## src/rtl/issue_scoreboard_pkg.sv

```systemverilog
// Shared types for the issue scoreboard: register index, per-register count and issue descriptor.
package issue_scoreboard_pkg;

  localparam int unsigned NUM_REGS        = 32;
  localparam int unsigned SB_MAX_PER_REG  = 3;
  localparam int unsigned SB_MAX_INFLIGHT = 4;
  localparam int unsigned SB_CW           = $clog2(SB_MAX_PER_REG + 1);

  typedef logic [4:0]       reg_idx_t;
  typedef logic [SB_CW-1:0] sb_cnt_t;

  // Issue-side operand descriptor, kept packed for later axis packing.
  typedef struct packed {
    reg_idx_t rs1;
    logic     rs1_vld;
    reg_idx_t rs2;
    logic     rs2_vld;
    reg_idx_t rd;
    logic     rd_vld;
  } sb_iss_t;

  function automatic logic reg_live(reg_idx_t r, logic vld);
    return vld && (r != '0);
  endfunction

endpackage

```

## src/rtl/issue_scoreboard_if.sv

```systemverilog
// Dispatcher -> scoreboard -> EX handshake plus the committer->RF writeback observation.
interface issue_scoreboard_if;
  import issue_scoreboard_pkg::*;

  logic     iss_tvalid;
  logic     iss_tready;
  reg_idx_t iss_rs1;
  logic     iss_rs1_vld;
  reg_idx_t iss_rs2;
  logic     iss_rs2_vld;
  reg_idx_t iss_rd;
  logic     iss_rd_vld;
  logic     ex_tvalid;
  logic     ex_tready;
  logic     wb_tvalid;
  reg_idx_t wb_rd;
  logic     wb_rd_vld;

  modport master (
    output iss_tvalid, iss_rs1, iss_rs1_vld, iss_rs2, iss_rs2_vld, iss_rd, iss_rd_vld,
    output ex_tready, wb_tvalid, wb_rd, wb_rd_vld,
    input  iss_tready, ex_tvalid
  );

  modport slave (
    input  iss_tvalid, iss_rs1, iss_rs1_vld, iss_rs2, iss_rs2_vld, iss_rd, iss_rd_vld,
    input  ex_tready, wb_tvalid, wb_rd, wb_rd_vld,
    output iss_tready, ex_tvalid
  );

endinterface

```

## src/rtl/issue_scoreboard_reg_counter.sv

```systemverilog
// sb_reg_counter: saturating up/down count of outstanding writes to one register.
module sb_reg_counter #(
  parameter int unsigned MaxCnt = 3,
  parameter int unsigned Cw     = $clog2(MaxCnt + 1)
) (
  input  logic          clk,
  input  logic          rst,
  input  logic          clr,
  input  logic          inc,
  input  logic          dec,
  output logic [Cw-1:0] cnt,
  output logic          err
);

  logic [Cw-1:0] cnt_d, cnt_q;

  always_comb begin
    cnt_d = cnt_q;
    err   = 1'b0;
    if (clr) begin
      cnt_d = '0;
    end else if (inc && dec) begin
      // Net zero; a retire with nothing outstanding is still an error.
      err = (cnt_q == '0);
    end else if (inc) begin
      if (cnt_q == Cw'(MaxCnt)) err = 1'b1;
      else                      cnt_d = cnt_q + Cw'(1);
    end else if (dec) begin
      if (cnt_q == '0) err = 1'b1;
      else             cnt_d = cnt_q - Cw'(1);
    end
  end

  always_ff @(posedge clk) begin
    if (rst) cnt_q <= '0;
    else     cnt_q <= cnt_d;
  end

  assign cnt = cnt_q;

endmodule

```

## src/rtl/issue_scoreboard.sv

```systemverilog
// Register-hazard issue gate between dispatcher and EX FIFO.
// Optional macro SCOREBOARD_WB_BYPASS_EN lets a same-cycle writeback clear a hazard/full slot.
module issue_scoreboard
  import issue_scoreboard_pkg::*;
#(
  parameter int unsigned MAX_PER_REG  = SB_MAX_PER_REG,
  parameter int unsigned MAX_INFLIGHT = SB_MAX_INFLIGHT,
  parameter int unsigned CW           = $clog2(MAX_PER_REG + 1),
  parameter int unsigned CI           = $clog2(MAX_INFLIGHT + 1)
) (
  input  logic                clk,
  input  logic                rst,
  issue_scoreboard_if.slave   bus,
  input  logic                flush,
  output logic [CI-1:0]       inflight,
  output logic                sb_err
);

  sb_iss_t       iss;
  logic [CW-1:0] cnt [NUM_REGS];
  logic [NUM_REGS-1:0] reg_err;
  logic [CI-1:0] inflight_d, inflight_q;
  logic          sb_err_q;

  logic rd_eff, wb_ret, ret_live, hazard, full, ok, fire;
  logic rs1_byp, rs2_byp, rd_free, if_free;
  logic if_inc, if_dec, if_ovf;

  assign iss = '{rs1: bus.iss_rs1, rs1_vld: bus.iss_rs1_vld,
                 rs2: bus.iss_rs2, rs2_vld: bus.iss_rs2_vld,
                 rd:  bus.iss_rd,  rd_vld:  bus.iss_rd_vld};

  assign cnt[0]     = '0;
  assign reg_err[0] = 1'b0;

  assign rd_eff   = reg_live(iss.rd, iss.rd_vld);
  assign wb_ret   = bus.wb_tvalid && reg_live(bus.wb_rd, bus.wb_rd_vld);
  assign ret_live = wb_ret && (cnt[bus.wb_rd] != '0);

`ifdef SCOREBOARD_WB_BYPASS_EN
  assign rs1_byp = wb_ret && (bus.wb_rd == iss.rs1) && (cnt[iss.rs1] == CW'(1));
  assign rs2_byp = wb_ret && (bus.wb_rd == iss.rs2) && (cnt[iss.rs2] == CW'(1));
  assign rd_free = wb_ret && (bus.wb_rd == iss.rd);
  assign if_free = ret_live;
`else
  assign rs1_byp = 1'b0;
  assign rs2_byp = 1'b0;
  assign rd_free = 1'b0;
  assign if_free = 1'b0;
`endif

  // x0 always reads a zero count, so sources of 0 never hazard.
  assign hazard = (iss.rs1_vld && (cnt[iss.rs1] != '0) && !rs1_byp) ||
                  (iss.rs2_vld && (cnt[iss.rs2] != '0) && !rs2_byp);
  assign full   = rd_eff && (((cnt[iss.rd] == CW'(MAX_PER_REG)) && !rd_free) ||
                             ((inflight_q == CI'(MAX_INFLIGHT)) && !if_free));

  assign ok             = !hazard && !full && !flush && !rst;
  assign bus.ex_tvalid  = bus.iss_tvalid && ok;
  assign bus.iss_tready = bus.ex_tready && ok;
  assign fire           = bus.ex_tvalid && bus.ex_tready;

  for (genvar r = 1; r < NUM_REGS; r++) begin : g_cnt
    sb_reg_counter #(
      .MaxCnt (MAX_PER_REG),
      .Cw     (CW)
    ) u_cnt (
      .clk (clk),
      .rst (rst),
      .clr (flush),
      .inc (fire && rd_eff && (iss.rd == reg_idx_t'(r))),
      .dec (wb_ret && (bus.wb_rd == reg_idx_t'(r))),
      .cnt (cnt[r]),
      .err (reg_err[r])
    );
  end

  // A retire against an empty register is an error, not a real completion.
  assign if_inc = fire && rd_eff;
  assign if_dec = ret_live;
  assign if_ovf = if_inc && !if_dec && (inflight_q == CI'(MAX_INFLIGHT));

  always_comb begin
    inflight_d = inflight_q;
    if (flush) begin
      inflight_d = '0;
    end else if (if_inc && !if_dec && !if_ovf) begin
      inflight_d = inflight_q + CI'(1);
    end else if (if_dec && !if_inc) begin
      inflight_d = inflight_q - CI'(1);
    end
  end

  always_ff @(posedge clk) begin
    if (rst) begin
      inflight_q <= '0;
      sb_err_q   <= 1'b0;
    end else begin
      inflight_q <= inflight_d;
      sb_err_q   <= sb_err_q | (|reg_err) | if_ovf;
    end
  end

  assign inflight = rst ? '0 : inflight_q;
  assign sb_err   = rst ? 1'b0 : sb_err_q;

endmodule
```

## src/flat_wrapper.sv

```systemverilog
// flat-port wrapper written by rule: the top's interface ports become plain ports
module issue_scoreboard_flat import issue_scoreboard_pkg::*;
#(
  parameter int unsigned MAX_PER_REG  = SB_MAX_PER_REG,
  parameter int unsigned MAX_INFLIGHT = SB_MAX_INFLIGHT,
  parameter int unsigned CW           = $clog2(MAX_PER_REG + 1),
  parameter int unsigned CI           = $clog2(MAX_INFLIGHT + 1)
)
  (clk, rst, flush, inflight, sb_err, bus_iss_tvalid, bus_iss_rs1, bus_iss_rs1_vld, bus_iss_rs2, bus_iss_rs2_vld, bus_iss_rd, bus_iss_rd_vld, bus_ex_tready, bus_wb_tvalid, bus_wb_rd, bus_wb_rd_vld, bus_iss_tready, bus_ex_tvalid);
  issue_scoreboard_if bus_i ();
  input  logic clk;
  input  logic rst;
  input  logic flush;
  output logic [CI-1:0] inflight;
  output logic sb_err;
  input wire logic [$bits(bus_i.iss_tvalid)-1:0] bus_iss_tvalid;
  input wire logic [$bits(bus_i.iss_rs1)-1:0] bus_iss_rs1;
  input wire logic [$bits(bus_i.iss_rs1_vld)-1:0] bus_iss_rs1_vld;
  input wire logic [$bits(bus_i.iss_rs2)-1:0] bus_iss_rs2;
  input wire logic [$bits(bus_i.iss_rs2_vld)-1:0] bus_iss_rs2_vld;
  input wire logic [$bits(bus_i.iss_rd)-1:0] bus_iss_rd;
  input wire logic [$bits(bus_i.iss_rd_vld)-1:0] bus_iss_rd_vld;
  input wire logic [$bits(bus_i.ex_tready)-1:0] bus_ex_tready;
  input wire logic [$bits(bus_i.wb_tvalid)-1:0] bus_wb_tvalid;
  input wire logic [$bits(bus_i.wb_rd)-1:0] bus_wb_rd;
  input wire logic [$bits(bus_i.wb_rd_vld)-1:0] bus_wb_rd_vld;
  output wire logic [$bits(bus_i.iss_tready)-1:0] bus_iss_tready;
  output wire logic [$bits(bus_i.ex_tvalid)-1:0] bus_ex_tvalid;
  assign bus_i.iss_tvalid = bus_iss_tvalid;
  assign bus_i.iss_rs1 = bus_iss_rs1;
  assign bus_i.iss_rs1_vld = bus_iss_rs1_vld;
  assign bus_i.iss_rs2 = bus_iss_rs2;
  assign bus_i.iss_rs2_vld = bus_iss_rs2_vld;
  assign bus_i.iss_rd = bus_iss_rd;
  assign bus_i.iss_rd_vld = bus_iss_rd_vld;
  assign bus_i.ex_tready = bus_ex_tready;
  assign bus_i.wb_tvalid = bus_wb_tvalid;
  assign bus_i.wb_rd = bus_wb_rd;
  assign bus_i.wb_rd_vld = bus_wb_rd_vld;
  assign bus_iss_tready = bus_i.iss_tready;
  assign bus_ex_tvalid = bus_i.ex_tvalid;
  issue_scoreboard #(.MAX_PER_REG(MAX_PER_REG), .MAX_INFLIGHT(MAX_INFLIGHT), .CW(CW), .CI(CI)) u_core (.clk(clk), .rst(rst), .bus(bus_i), .flush(flush), .inflight(inflight), .sb_err(sb_err));
endmodule
```

## config.mk

```make
export PLATFORM = asap7
export DESIGN_NAME = issue_scoreboard_flat
export DESIGN_NICKNAME = d
export VERILOG_FILES = /design/src/rtl/issue_scoreboard_pkg.sv /design/src/rtl/issue_scoreboard_if.sv /design/src/rtl/issue_scoreboard_reg_counter.sv /design/src/rtl/issue_scoreboard.sv /design/src/flat_wrapper.sv
export SDC_FILE = /design/constraint.sdc
export NUM_CORES = 1
export LEC_CHECK = 0
export BUFFER_PORTS_ARGS = -buffer_cell BUFx2_ASAP7_75t_R
export CAP_MARGIN = 10
export CORE_MARGIN = 1
export CORE_UTILIZATION = 25
export CORNER = BC
export DETAILED_ROUTE_END_ITERATION = 10
export PLACE_DENSITY = 0.44
export REMOVE_ABC_BUFFERS = 1
export SLEW_MARGIN = 20
export SYNTH_ARGS = -nofsm -noshare
export SYNTH_HDL_FRONTEND = slang
export SYNTH_SLANG_ARGS = --single-unit
```

## constraint.sdc

```tcl
# times in ps, capacitances in fF
create_clock -name clk -period 320 [get_ports clk]
set_clock_uncertainty 10 [all_clocks]
set_input_delay 16 -clock clk [delete_from_list [all_inputs] [get_ports clk]]
set_output_delay 16 -clock clk [all_outputs]
set_load 2 [all_outputs]
```

# Word level (Yosys, flattened, before mapping)
# Cells that the tools add are included.
[word_totals]
inputBits = 30
output_inout_bits = 6
regBits = 66
elab_cells = 842
[op_classes]
eq_ne = 157
bitwise_logic = 37
n_lt_le_gt_ge = 4
muxes = 326
n_addsub = 64
n_reduce_logical = 221
[op_table]
columns = ["cell", "n"]
rows = [
  ["$mux 2", 132],
  ["$mux 1", 187],
  ["$eq 5x5->1 const B", 32],
  ["$ne 2x2->1 const B", 62],
  ["$reduce_and 4->1", 31],
  ["$logic_and 1x1->1", 111],
  ["$eq 5x4->1 const B", 16],
  ["$reduce_bool 2->1", 35],
  ["$eq 2x2->1 const B", 32],
  ["$add 2x1->2 const B", 31],
  ["$logic_not 2->1", 31],
  ["$sub 2x1->2 const B", 31],
  ["$bmux 2 s5", 4],
  ["$eq 5x3->1 const B", 8],
  ["$not 1->1", 31],
  ["$reduce_or 31->1", 1],
  ["$ge 6x6->1 const B", 4],
  ["$not 5->6", 4],
  ["$eq 5x2->1 const B", 4],
  ["$eq 5x1->1 const B", 2],
  ["$reduce_bool 5->1", 2],
  ["$mux 3", 3],
  ["$logic_not 1->1", 7],
  ["$add 3x1->3 const B", 1],
  ["other kinds (5)", 7],
]

# Depth between registers and ports, before layout
# Gate-level depths: netlist of run 1.
[depth]
word_depth = 21
mapped_depth = 15
mapped_depth_nobuf = 10

# Hierarchy
# From an unflattened synthesis of run 1, not the netlist that was laid out.
[hier_totals]
hier_cells = 1088
hier_area_um2 = 111.668
[by_module_without_submodules]
columns = ["mod", "n_inst", "cells_each", "area_each_um2", "seq_area_each_um2"]
rows = [
  ["sb_reg_counter", 31, 20, 2.158, 0.583],
  ["issue_scoreboard", 1, 468, 44.775, 1.166],
]

# Least setup slack after synthesis of run 1
# No wires, ideal clock.
[synth_timing]
path_kind = "register -> register"
start = "register u_core.g_cnt[26].u_cnt.cnt_q[0]"
end = "register u_core.g_cnt[6].u_cnt.cnt_q[0]"
required_time_ps = 294.9
path_slack_ps = -4.7
setup_time_ps = 15.1
stages_incl_launch_ff = 13
t_arrival_ps = 299.7
period_less_slack_ps = 324.7
n_path_buf = 2
path_cell_list = "DFFHQNx1 > BUFx2 > NAND2x1 > OA211x2 > OA211x2 > OR4x1 > OA22x2 > AO32x1 > BUFx2 > OR5x1 > NOR2x1 > OA21x2 > OA21x2"
[synth_via]
elab_chain_cells = 17
word_cells_on_any_way = 33
classes_between = "eq/ne: 3; mux: 10; bitwise: 1; reduce/logical: 19"
[synth_lines]
columns = ["item", "line_no", "source"]
rows = [
  ["start, declared", "issue_scoreboard_reg_counter.sv:15", "logic [Cw-1:0] cnt_d, cnt_q;"],
  ["start signal, assigned", "issue_scoreboard_reg_counter.sv:36", "else cnt_q <= cnt_d;"],
  ["$bmux 2 s5 (on tied branches)", "issue_scoreboard.sv:55, issue_scoreboard.sv:53, issue_scoreboard.sv:54", ""],
  ["$mux 2 (on tied branches) (2 in a row)", "issue_scoreboard.sv:55, issue_scoreboard.sv:53, issue_scoreboard.sv:54", ""],
  ["$eq 2x2->1, or another cell as far along", "issue_scoreboard.sv:55", "assign full = rd_eff && (((cnt[iss.rd] == CW'(MAX_PER_REG)) && !rd_free) ||"],
  ["$logic_or 1x1->1, or another cell as far along", "issue_scoreboard.sv:55", ""],
  ["$logic_and 1x1->1 / $logic_or 1x1->1 (equally long branches)", "issue_scoreboard.sv:55, issue_scoreboard.sv:53", ""],
  ["$logic_not 1->1", "issue_scoreboard.sv:58", "assign ok = !hazard && !full && !flush && !rst;"],
  ["$logic_and 1x1->1 (*) (3 in a row)", "issue_scoreboard.sv:58", ""],
  ["$logic_and 1x1->1 (*)", "issue_scoreboard.sv:59", "assign bus.ex_tvalid = bus.iss_tvalid && ok;"],
  ["$logic_and 1x1->1 (*)", "issue_scoreboard.sv:61", "assign fire = bus.ex_tvalid && bus.ex_tready;"],
  ["$logic_and 1x1->1 (*) (2 in a row)", "issue_scoreboard.sv:71", ".inc (fire && rd_eff && (iss.rd == reg_idx_t'(r))),"],
  ["branches (longest 3 deep; another with $reduce_and 4->1)", "-", ""],
  ["end signal, assigned", "issue_scoreboard_reg_counter.sv:36", ""],
  ["end, declared", "issue_scoreboard_reg_counter.sv:15", ""],
]
# Mark *: on every way between the ends. The select of a mux whose other input is x is not followed.
# A chain may end at the register's enable or synchronous reset.

# Final worst setup path of run 1
[layout_timing]
start = "register u_core.g_cnt[27].u_cnt.cnt_q[0]"
end = "register u_core.g_cnt[5].u_cnt.cnt_q[1]"
[layout_via]
elab_chain_cells = 17
word_cells_on_any_way = 33
classes_between = "eq/ne: 3; mux: 10; bitwise: 1; reduce/logical: 19"
[layout_lines]
columns = ["item", "line_no"]
rows = [
  ["start, declared", "issue_scoreboard_reg_counter.sv:15"],
  ["start signal, assigned", "issue_scoreboard_reg_counter.sv:36"],
  ["$bmux 2 s5 (on tied branches)", "issue_scoreboard.sv:55, issue_scoreboard.sv:53, issue_scoreboard.sv:54"],
  ["$mux 2 (on tied branches) (2 in a row)", "issue_scoreboard.sv:55, issue_scoreboard.sv:53, issue_scoreboard.sv:54"],
  ["$eq 2x2->1, or another cell as far along", "issue_scoreboard.sv:55"],
  ["$logic_or 1x1->1, or another cell as far along", "issue_scoreboard.sv:55"],
  ["$logic_and 1x1->1 / $logic_or 1x1->1 (equally long branches)", "issue_scoreboard.sv:55, issue_scoreboard.sv:53"],
  ["$logic_not 1->1", "issue_scoreboard.sv:58"],
  ["$logic_and 1x1->1 (*) (3 in a row)", "issue_scoreboard.sv:58"],
  ["$logic_and 1x1->1 (*)", "issue_scoreboard.sv:59"],
  ["$logic_and 1x1->1 (*)", "issue_scoreboard.sv:61"],
  ["$logic_and 1x1->1 (*) (2 in a row)", "issue_scoreboard.sv:71"],
  ["branches (longest 3 deep; another with $reduce_and 4->1)", "-"],
  ["end signal, assigned", "issue_scoreboard_reg_counter.sv:36"],
  ["end, declared", "issue_scoreboard_reg_counter.sv:15"],
]
# Marks and branches as above.

==> impl_metrics.csv, run 1 <==
group,metric,value,unit
floorplan,die_x,22.13,um
critical_path,cp_common_cell,"OA211x2",
floorplan,io_pins,36,
detailed_routing,dr.pass1.iters,4,
clock_tree,clk_pin_slew_worst_paths,19,ps
clock_tree,cts_made_buffers,9,
clock_tree,clock_latency,51,ps
floorplan,start_util,25.23,%
yosys,synth_cell_types,37,
yosys,synth_area,101.3,um2
cells_and_area,area_delta_synth_final,24.85,%
placed_design,hpwl,2864,um
detailed_routing,wire_per_inst,2.924,um
sta,fmax,3015,MHz
yosys,synth-simple-area-share,39.02,%
placed_design,portBuffers,35,
yosys,synth_comb_area_leader,"simple AND/OR/NAND/NOR gates",
placed_design,dp.cells,1200,
detailed_routing,drt_iter0_drc,225,
yosys,synth_compound_area_share,31.07,%
critical_path,worstReg2RegStart,"u_core.g_cnt[27].u_cnt.cnt[0]",
yosys,syn_area_per_cell,0.1093,um2
critical_path,required,353,ps
sta,relSlewSlack,72.74,%
sta,rsz0062_at_grt,"yes",
sta,slew_violations,0,
sta,setup-tns-final,-255.7,ps
power,finalPower,884.3,uW
critical_path,crit_path_end_kind,"flop",
floorplan,die_height,22.13,um
global_route,grt_pass1_wl,5211,um
worst_hold_path,hold_class,"in -> reg",
yosys,yosys_warnings,1,
yosys,synth-adder-area-share,0,%
detailed_routing,num_vias,9911,
detailed_routing,route.detailed.drc,0,
sta,setup_viol,50,
critical_path,crit_start,"u_core.g_cnt[27].u_cnt.cnt[0]",
critical_path,critical_path.max_fanout,4,
placed_design,gp_congestion,0.6026,
cells_and_area,fillers,1991,
power,peakVddDrop,2.716,mV
sta,tightest_slew,87.24,ps
critical_path,critical_path.cell_chain,"BUFx3, NAND3x1, OA211x2, OA211x2, OR4x1, OA22x2, AO32x2, BUFx6f, BUFx6f, OR5x1, AND2x2, OAI21x1, OA211x2",
cells_and_area,diodes,0,
critical_path,critPathTopFamily,"compound AO/OA/AOI/OAI gates",
power,p_per_area,6995,nW/um2
floorplan,core-area,401.4,um2
clock_tree,cts_sinks,66,
floorplan,dieArea,489.5,um2
yosys,yosysSeqAreaShare,19.01,%
cells_and_area,final_nets,1124,
run_status,violations,"negative setup slack",
critical_path,cp.arrival,365,ps
power,leakagePower,98.94,nW
clock_tree,htreeDepth,3,
worst_hold_path,hold_start,"rst",
global_route,track_usage,8.928,%
clock_tree,clockBufferDepth,2,
yosys,synth_cells,926,
cells_and_area,drive_gt1_share,43.68,%
critical_path,critPathLaunchType,"flop",
detailed_routing,wl,3646,um
critical_path,cp_num_buf_inv,3,
detailed_routing,antenna_left,0,
floorplan,row_count,74,
yosys,ys_ff_latch,66,
flow_run,cap_violations,0,
placed_design,pre_cts_slack,-17.51,ps
detailed_routing,viasPerCell,7.948,
critical_path,critical_path.max_stage_delay,42,ps
global_route,grt_max_degree,27,
sta,hold_viol_final,0,
global_route,overflow,0,
cells_and_area,layout.cells.non_filler,1247,
sta,fin_ws,-11.65,ps
yosys,synth-xor-area-share,0.6335,%
critical_path,crit_slowest_cell,"DFFHQNx1",
sta,finalCriticalPeriod,331.7,ps
cells_and_area,final_cell_area,126.4,um2
sta,finalCritPeriodShare,103.6,%
clock_tree,cts_root_buf,"BUFx4",
global_route,grt_pass1_vias,8560,
placed_design,placed_cell_area,118.2,um2
run_status,status,"finished, violations left",
clock_tree,cts_tree,"done",
critical_path,worstSetupPathType,"reg -> reg",
==> registers in the layout, indices dropped and copies added, names as in the netlist <==
register                cells
u_core.g_cnt.u_cnt.cnt     62
u_core.inflight_q           3
u_core.sb_err_q             1
==> path summary, 6_finish.rpt <==
kind	to	slack [ps]	cells after the start
min reg2reg	u_core.sb_err_q	39	2
min	u_core.sb_err_q	5	5
max	u_core.g_cnt[5].u_cnt.cnt[1]	-12	13
max reg2reg	u_core.g_cnt[5].u_cnt.cnt[1]	-12	13
==> worst reg2reg max path, delay by kind of cell (launching register included) <==
| kind | cells | stage delay, ps |
|---|---|---|
| buffers and inverters | 3 | 51 |
| and+or+nand+nor | 4 | 93 |
| AOI/OAI and AO/OA | 6 | 129 |
| DFF | 1 | 42 |
==> stage by stage <==
stage | utilization [%] | hold slack (ps)
2_1_floorplan | - | 14.31
3_3_place_gp | 29.45 | 32.80
3_5_place_dp | 29.45 | 32.60
4_1_cts | 31.03 | 4.473
5_1_grt | 31.50 | 4.516
6_report | 31.50 | 5.315
==> power by group <==
group | total, mW | switching, mW | internal [mW]
Clock | 0.380 | 0.137 | 0.243
Sequential | 0.311 | 0.00101 | 0.310
Combinational | 0.193 | 0.106 | 0.0861
Total | 0.884 | 0.245 | 0.639
==> cell usage in the layout (no fill, tap or decap), types with 8 or more instances in the layout <==
| cell type | n |
|---|---|
| AND2x2 | 40 |
| AND3x1 | 93 |
| AND4x1 | 14 |
| AND5x1 | 9 |
| AO21x1 | 27 |
| AO32x1 | 13 |
| AO33x2 | 8 |
| AOI211x1 | 14 |
| AOI21x1 | 20 |
| BUFx2 | 38 |
| BUFx3 | 167 |
| BUFx4 | 10 |
| BUFx6f | 29 |
| DFFHQNx1 | 59 |
| INVx1 | 91 |
| NAND2x1 | 82 |
| NAND3x1 | 12 |
| NOR2x1 | 25 |
| OA211x2 | 72 |
| OA21x2 | 52 |
| OAI21x1 | 25 |
| OR2x2 | 9 |
| OR3x1 | 71 |
| OR4x1 | 32 |
==> routing by layer <==
layer	track usage, %	wire, um	up-vias
M1	-	-	3743
M2	22.18	1563	5537
M3	17.45	1699	594
M4	2.226	323	33
M5	1.340	49	2
M6	0	0	2
M7	0.2079	10	-
==> cell type report <==
| type | count | area, um2 | share of cell area [%] |
|---|---|---|---|
| Multi-Input combinational cell | 686 | 73.64 | 58.25 |
| Sequential cell | 66 | 19.35 | 15.30 |
| Timing Repair Buffer | 236 | 21.97 | 17.38 |
| Clock inverter | 2 | 0.1458 | 0.1153 |
| Inverter | 95 | 4.214 | 3.333 |
| Clock buffer | 14 | 2.785 | 2.203 |
| Tap cell | 148 | 4.316 | 3.414 |
==> what timing repair did <==
item / CTS / global route
cloned: 2 / 0
setup endpoints to repair: 44 / 55
endpoints found under the hold margin: 6 / 0
gates resized for setup: 29 / 15
setup buffers: 20 / 4
pin swaps: 32 / 27
hold buffers: 5 / 0
==> cells by family after synthesis <==
family / count (synthesis)
XOR/XNOR: 4
AO/OA/AOI/OAI: 262
flip-flops: 66
buffers and inverters: 175
AND/OR/NAND/NOR: 419
==> synth_stat cells <==
library cell | number | share of area (%)
AND3x1 | 95 | 8.2
AO32x1 | 14 | 1.6
OAI22x1 | 3 | 0.43
NAND3x1 | 12 | 1.9
OA33x2 | 4 | 0.58
AO21x1 | 27 | 2.3
AND4x1 | 14 | 1.4
XNOR2x2 | 4 | 0.63
OR3x1 | 73 | 6.3
AO33x2 | 8 | 1.2
NAND2x1 | 83 | 7.2
AO22x1 | 6 | 0.78
AOI211x1 | 14 | 2.4
BUFx6f | 4 | 0.58
OA21x2 | 52 | 5.2
OA31x2 | 4 | 0.86
BUFx2 | 70 | 5.0
NOR3x1 | 8 | 1.3
OR4x1 | 32 | 3.2
NOR2x1 | 26 | 2.2
OAI21x1 | 25 | 2.9
INVx1 | 93 | 4.0
INVx2 | 2 | 0.12
AOI21x1 | 20 | 2.3
AOI221x1 | 3 | 0.60
DFFHQNx1 | 66 | 19
AO211x2 | 1 | 0.23
OR5x1 | 7 | 0.81
AO222x2 | 2 | 0.35
AO221x1 | 6 | 0.86
AND2x2 | 42 | 3.6
BUFx3 | 6 | 0.52
NOR2x2 | 1 | 0.14
OA22x2 | 1 | 0.14
OA211x2 | 72 | 8.3
OR2x2 | 10 | 0.86
AND5x1 | 16 | 1.8
(Power assumes the default switching activity.)
==> run 2, diff against run 1 <==
- PLACE_DENSITY: 0.44 -> 0.43
- clock period: 320 -> 330 ps (I/O delays scaled with it)
==> run 2 against run 1 <==
Effect of this change: the run still ends with negative setup slack unresolved; sequential share of layout area up 0.58 points; cell count is 2.4% lower; combinational power decreased by 5%.
==> impl_metrics.csv, run 2 (same netlist as run 1, synthesis figures left out) <==
group,metric,value,unit
clock_tree,clockBufferDepth,2,
critical_path,rr_worst_depth,13,
worst_hold_path,holdPathStages,5,
clock_tree,cts_tree,"done",
detailed_routing,drt-m2-wl,1582,um
sta,hold_viol_final,0,
clock_tree,cts_sinks,66,
sta,tightest_slew,85.31,ps
floorplan,die_height,22.13,um
power,p_per_area,6160,nW/um2
worst_hold_path,hold_start,"rst",
global_route,grt_max_degree,26,
clock_tree,cts_made_buffers,9,
detailed_routing,m3_length,1703,um
run_status,status,"finished, violations left",
cells_and_area,diodes,0,
placed_design,gp_congestion,0.6019,
critical_path,critPathLaunchType,"flop",
cells_and_area,final_cell_area,121.9,um2
clock_tree,clock_latency,50,ps
sta,setup_viol,2,
detailed_routing,dr.pass1.iters,4,
detailed_routing,wl_m4,353,um
sta,relSlewSlack,73.34,%
critical_path,required,356,ps
clock_tree,clk_pin_slew_worst_paths,18,ps
floorplan,io_pins,36,
cells_and_area,mostFrequentLayoutCell,"BUFx3",
sta,finalCriticalPeriod,331.5,ps
floorplan,die_x,22.13,um
power,power_frac_comb,24.5,%
worst_hold_path,hold_end,"u_core.sb_err_q",
detailed_routing,num_vias,9870,
floorplan,row_count,74,
detailed_routing,route.detailed.drc,0,
placed_design,hpwl,2885,um
cells_and_area,layout_common_cells,"BUFx3 (143), INVx1 (93), AND3x1 (92)",
cells_and_area,largest_register_ffs,62,
critical_path,worstReg2RegStart,"u_core.g_cnt[26].u_cnt.cnt[0]",
floorplan,start_util,25.23,%
critical_path,crit_path_end_kind,"flop",
flow_run,cap_violations,0,
sta,rsz0062_at_grt,"yes",
floorplan,dieArea,489.5,um2
clock_tree,cts_root_buf,"BUFx4",
sta,fmax,3016,MHz
sta,slew_violations,0,
power,seqPwrFrac,40.3,%
power,p_int,525.8,uW
run_status,violations,"negative setup slack",
sta,holdWs,9.438,ps
sta,fin_ws,-1.545,ps
critical_path,reg2reg_to,"u_core.g_cnt[10].u_cnt.cnt[1]",
cells_and_area,fillers,2026,
power,leakagePower,92.72,nW
global_route,grt_pass1_wl,5210,um
floorplan,core-area,401.4,um2
power,peakVddDrop,1.607,mV
critical_path,cp.arrival,357,ps
cells_and_area,area_delta_synth_final,20.36,%
detailed_routing,wl,3716,um
detailed_routing,antenna_left,0,
detailed_routing,drt_iter0_drc,260,
cells_and_area,drive_gt1_share,41.91,%
power,finalPower,750.8,uW
detailed_routing,viasPerCell,8.110,
placed_design,placed_cell_area,115.5,um2
global_route,track_usage,8.966,%
global_route,overflow,0,
detailed_routing,wire_per_inst,3.053,um
power,clockPowerShare,35.2,%
critical_path,regToRegSetupSlack,-2,ps
global_route,grt_pass1_vias,8484,
placed_design,pre_cts_slack,-13.05,ps
cells_and_area,final_nets,1094,
clock_tree,htreeDepth,3,
critical_path,worstSetupPathType,"reg -> reg",
placed_design,portBuffers,35,
sta,finalCritPeriodShare,100.5,%
critical_path,critical_path.max_fanout,6,
power,p_sw_share,29.95,%
worst_hold_path,hold_class,"in -> reg",
power,p_sw,224.9,uW
## run 2: changes by cell type in the layout (fill, tap and decap cells not counted), moves of 3 or more
cell    before  now
BUFx12       0    3
BUFx3      167  143
BUFx24       4    0
BUFx2       38   43
BUFx6f      29   22
## run 2: routing by layer
| metal | up-vias | GRT usage, % | share of wire, % |
|---|---|---|---|
| M1 | 3682 | - | - |
| M2 | 5536 | 22.40 | 43 |
| M3 | 598 | 17.23 | 46 |
| M4 | 54 | 2.146 | 9.5 |
| M5 | 0 | 1.831 | 2.1 |
| M6 | 0 | 0 | 0 |
| M7 | - | 0 | 0 |
## run 2: worst max-delay path by stage
| stage | startpoint | to | slack (ps) | cells past startpoint |
|---|---|---|---|---|
| global route | u_core.g_cnt[26].u_cnt.cnt[0] | u_core.g_cnt[16].u_cnt.cnt[1] | -8 | 12 |
| detailed placement | bus_iss_rd[1] | u_core.g_cnt[8].u_cnt.cnt[1] | -13 | 13 |
| finish | u_core.g_cnt[26].u_cnt.cnt[0] | u_core.g_cnt[10].u_cnt.cnt[1] | -2 | 13 |
| global placement | bus_iss_rd[1] | u_core.g_cnt[8].u_cnt.cnt[1] | -11 | 13 |
| floorplan | u_core.g_cnt[26].u_cnt.cnt[0] | u_core.g_cnt[12].u_cnt.cnt[0] | -26 | 10 |
| CTS | u_core.g_cnt[26].u_cnt.cnt[0] | u_core.g_cnt[16].u_cnt.cnt[1] | 0.5 | 12 |
## run 2: cell type report
class / instances / area (um2) / share of cell area [%]
Timing Repair Buffer: 207 / 19.01 / 15.60
Tap cell: 148 / 4.316 / 3.541
Clock buffer: 16 / 1.954 / 1.603
Inverter: 95 / 4.184 / 3.433
Multi-Input combinational cell: 685 / 73.05 / 59.94
Sequential cell: 66 / 19.36 / 15.89
## run 2: power groups by stage
stage | sequential [mW] | combinational [mW] | clock [mW]
after floorplan | 0.314 | 0.0943 | 0
after global placement | 0.314 | 0.174 | 0
after detailed placement | 0.314 | 0.173 | 0
after CTS | 0.303 | 0.179 | 0.266
after global routing | 0.302 | 0.190 | 0.276
final | 0.303 | 0.184 | 0.264
## run 2: what timing repair did
action | CTS | global route
pin swaps | 8 | 26
endpoints found under the hold margin | 6 | 0
resized for setup | 10 | 35
gates cloned | 0 | 2
endpoints found under the setup margin | 20 | 42
setup buffers | 11 | 5
hold buffers | 7 | 0
## run 2: critical path, stage by stage (launching register included)
cell and delay (ps):
DFFHQNx2 49, BUFx6f 16, NAND2x2 5, OA211x2 25, OA33x2 29, AND3x1 13
AO33x2 28, OR3x2 32, BUFx3 21, OR5x1 41, NAND2x1 14, BUFx3 15
NAND2x1 6, AOI221x1 11
## run 2: metrics by stage
stage | utilization (%) | instances | setup TNS, ps
final | 30.37 | 1217 | -2.801
after floorplan | - | 846 | -787.2
after CTS | 29.74 | 1210 | 0
after global routing | 30.37 | 1217 | -77.26
after detailed placement | 28.79 | 1176 | -255.3
after global placement | 28.79 | 1176 | -161.7
==> run 3, diff against run 2 <==
- RECOVER_POWER: not set -> 50
- SKIP_LAST_GASP: not set -> 1
==> run 3 against run 2 <==
Effect of this change: the flow still finishes with violations (negative setup slack); sequential power hardly changed; flip-flop and latch count stayed put; combinational power hardly changed; via count is 0.87% lower; non-clock buffer count stayed put; register-to-register slack hardly changed; critical path type unchanged; setup slack worse by 0.54 ps; highest routed layer unchanged.
==> impl_metrics.csv, run 3 (same netlist as run 1, synthesis figures left out) <==
group,metric,value,unit
critical_path,cp.arrival,358,ps
worst_hold_path,hold_class,"in -> reg",
cells_and_area,area_delta_synth_final,19.84,%
cells_and_area,drive_gt1_share,41.72,%
detailed_routing,drt_iter0_drc,276,
cells_and_area,final_nets,1094,
sta,holdWs,9.481,ps
detailed_routing,viasPerCell,8.039,
floorplan,die_height,22.13,um
floorplan,dieArea,489.5,um2
sta,fin_ws,-2.088,ps
sta,slew_violations,0,
global_route,overflow,0,
detailed_routing,wl,3708,um
sta,relSlewSlack,73.41,%
clock_tree,htreeDepth,3,
global_route,grt_max_degree,26,
sta,setup_viol,4,
floorplan,core-area,401.4,um2
cells_and_area,mostFrequentLayoutCell,"BUFx3",
clock_tree,clk_pin_slew_worst_paths,18,ps
placed_design,hpwl,2885,um
power,leakagePower,92.37,nW
clock_tree,clockBufferDepth,2,
floorplan,io_pins,36,
cells_and_area,postLayoutCoreUtil,30.23,%
clock_tree,cts_sinks,66,
detailed_routing,dr.pass1.iters,4,
sta,fmax,3011,MHz
run_status,status,"finished, violations left",
run_status,violations,"negative setup slack",
detailed_routing,num_vias,9784,
placed_design,portBuffers,35,
cells_and_area,fillers,2028,
critical_path,worstSetupPathType,"reg -> reg",
flow_run,cap_violations,0,
clock_tree,cts_tree,"done",
critical_path,critPathLaunchType,"flop",
critical_path,critical_path.max_fanout,6,
cells_and_area,diodes,0,
worst_hold_path,holdPathStages,5,
clock_tree,clock_latency,50,ps
floorplan,die_x,22.13,um
sta,tightest_slew,85.08,ps
critical_path,rr_worst_depth,13,
detailed_routing,antenna_left,0,
sta,finalCriticalPeriod,332.1,ps
cells_and_area,largest_register_ffs,62,
global_route,grt_pass1_wl,5210,um
sta,hold_viol_final,0,
clock_tree,cts_made_buffers,9,
detailed_routing,wire_per_inst,3.047,um
critical_path,crit_path_end_kind,"flop",
floorplan,start_util,25.23,%
global_route,grt_pass1_vias,8484,
sta,rsz0062_at_grt,"yes",
global_route,track_usage,8.966,%
power,peakVddDrop,1.603,mV
placed_design,gp_congestion,0.6019,
critical_path,required,356,ps
clock_tree,cts_root_buf,"BUFx4",
power,p_per_area,6175,nW/um2
floorplan,row_count,74,
detailed_routing,route.detailed.drc,0,
cells_and_area,layout_common_cells,"BUFx3 (143), INVx1 (93), AND3x1 (92)",
sta,finalCritPeriodShare,100.6,%
sta,setup-tns-final,-4.793,ps
-- run 3: cell types whose count changed in the layout (fill, tap and decap cells not counted) --
cell,before,now
AND3x2,1,2
AND3x4,2,1
AND5x1,11,13
AND5x2,5,3
BUFx2,43,44
BUFx6f,22,21
-- run 3: metrics by stage --
| step | setup slack [ps] | std cells | power (mW) | area (um2) |
|---|---|---|---|---|
| finish | -2.088 | 1217 | 0.7493 | 121.3 |
| global route | -7.923 | 1217 | 0.7675 | 121.3 |
| CTS | 0.5455 | 1210 | 0.7478 | 119.4 |
| detailed placement | -13.05 | 1176 | 0.4869 | 115.5 |
| global placement | -10.59 | 1176 | 0.4877 | 115.5 |
| floorplan | -26.36 | 846 | 0.4081 | 95.05 |
-- run 3: repair_timing --
action,CTS,global route
setup endpoints to repair,20,42
setup buffers,11,5
pin swaps,8,21
endpoints found under the hold margin,6,0
gates resized for setup,10,29
gates cloned,0,2
hold buffers,7,0
-- run 3: report_power, final --
part           internal, mW  switching (mW)
sequential            0.302        0.000994
clock                 0.144           0.119
combinational        0.0796           0.104
-- run 3: final cells by class --
type                            count  area, um2  share of cell area, %
Tap cell                          148      4.316                  3.556
Clock buffer                       16      1.954                  1.610
Inverter                           95      4.184                  3.448
Sequential cell                    66      19.36                  15.96
Multi-Input combinational cell    685      72.59                  59.82
Timing Repair Buffer              207      18.94                  15.61
-- run 3: worst max-delay path, stage by stage (launching register included) --
cell      delay, ps
DFFHQNx2         49
BUFx6f           16
NAND2x2           5
OA211x2          25
OA33x2           29
AND3x1           13
AO33x2           28
OR3x2            32
BUFx3            21
OR5x1            41
NAND2x1          14
BUFx3            15
NAND2x1           6
AOI221x1         11
-- run 3: routing by layer --
metal  global-route usage [%]  routed length (um)
M4                      2.146                 307
M2                      22.40                1614
M3                      17.23                1709
M5                      1.831                  77
M6                          0                   0
M7                          0                   0
-- run 3: path summary, 6_finish.rpt --
| kind | startpoint | end | slack (ps) |
|---|---|---|---|
| hold reg to reg | u_core.sb_err_q | u_core.sb_err_q | 39 |
| hold / removal | rst | u_core.sb_err_q | 9 |
| setup / recovery | u_core.g_cnt[26].u_cnt.cnt[0] | u_core.g_cnt[10].u_cnt.cnt[1] | -2 |
| setup reg to reg | u_core.g_cnt[26].u_cnt.cnt[0] | u_core.g_cnt[10].u_cnt.cnt[1] | -2 |
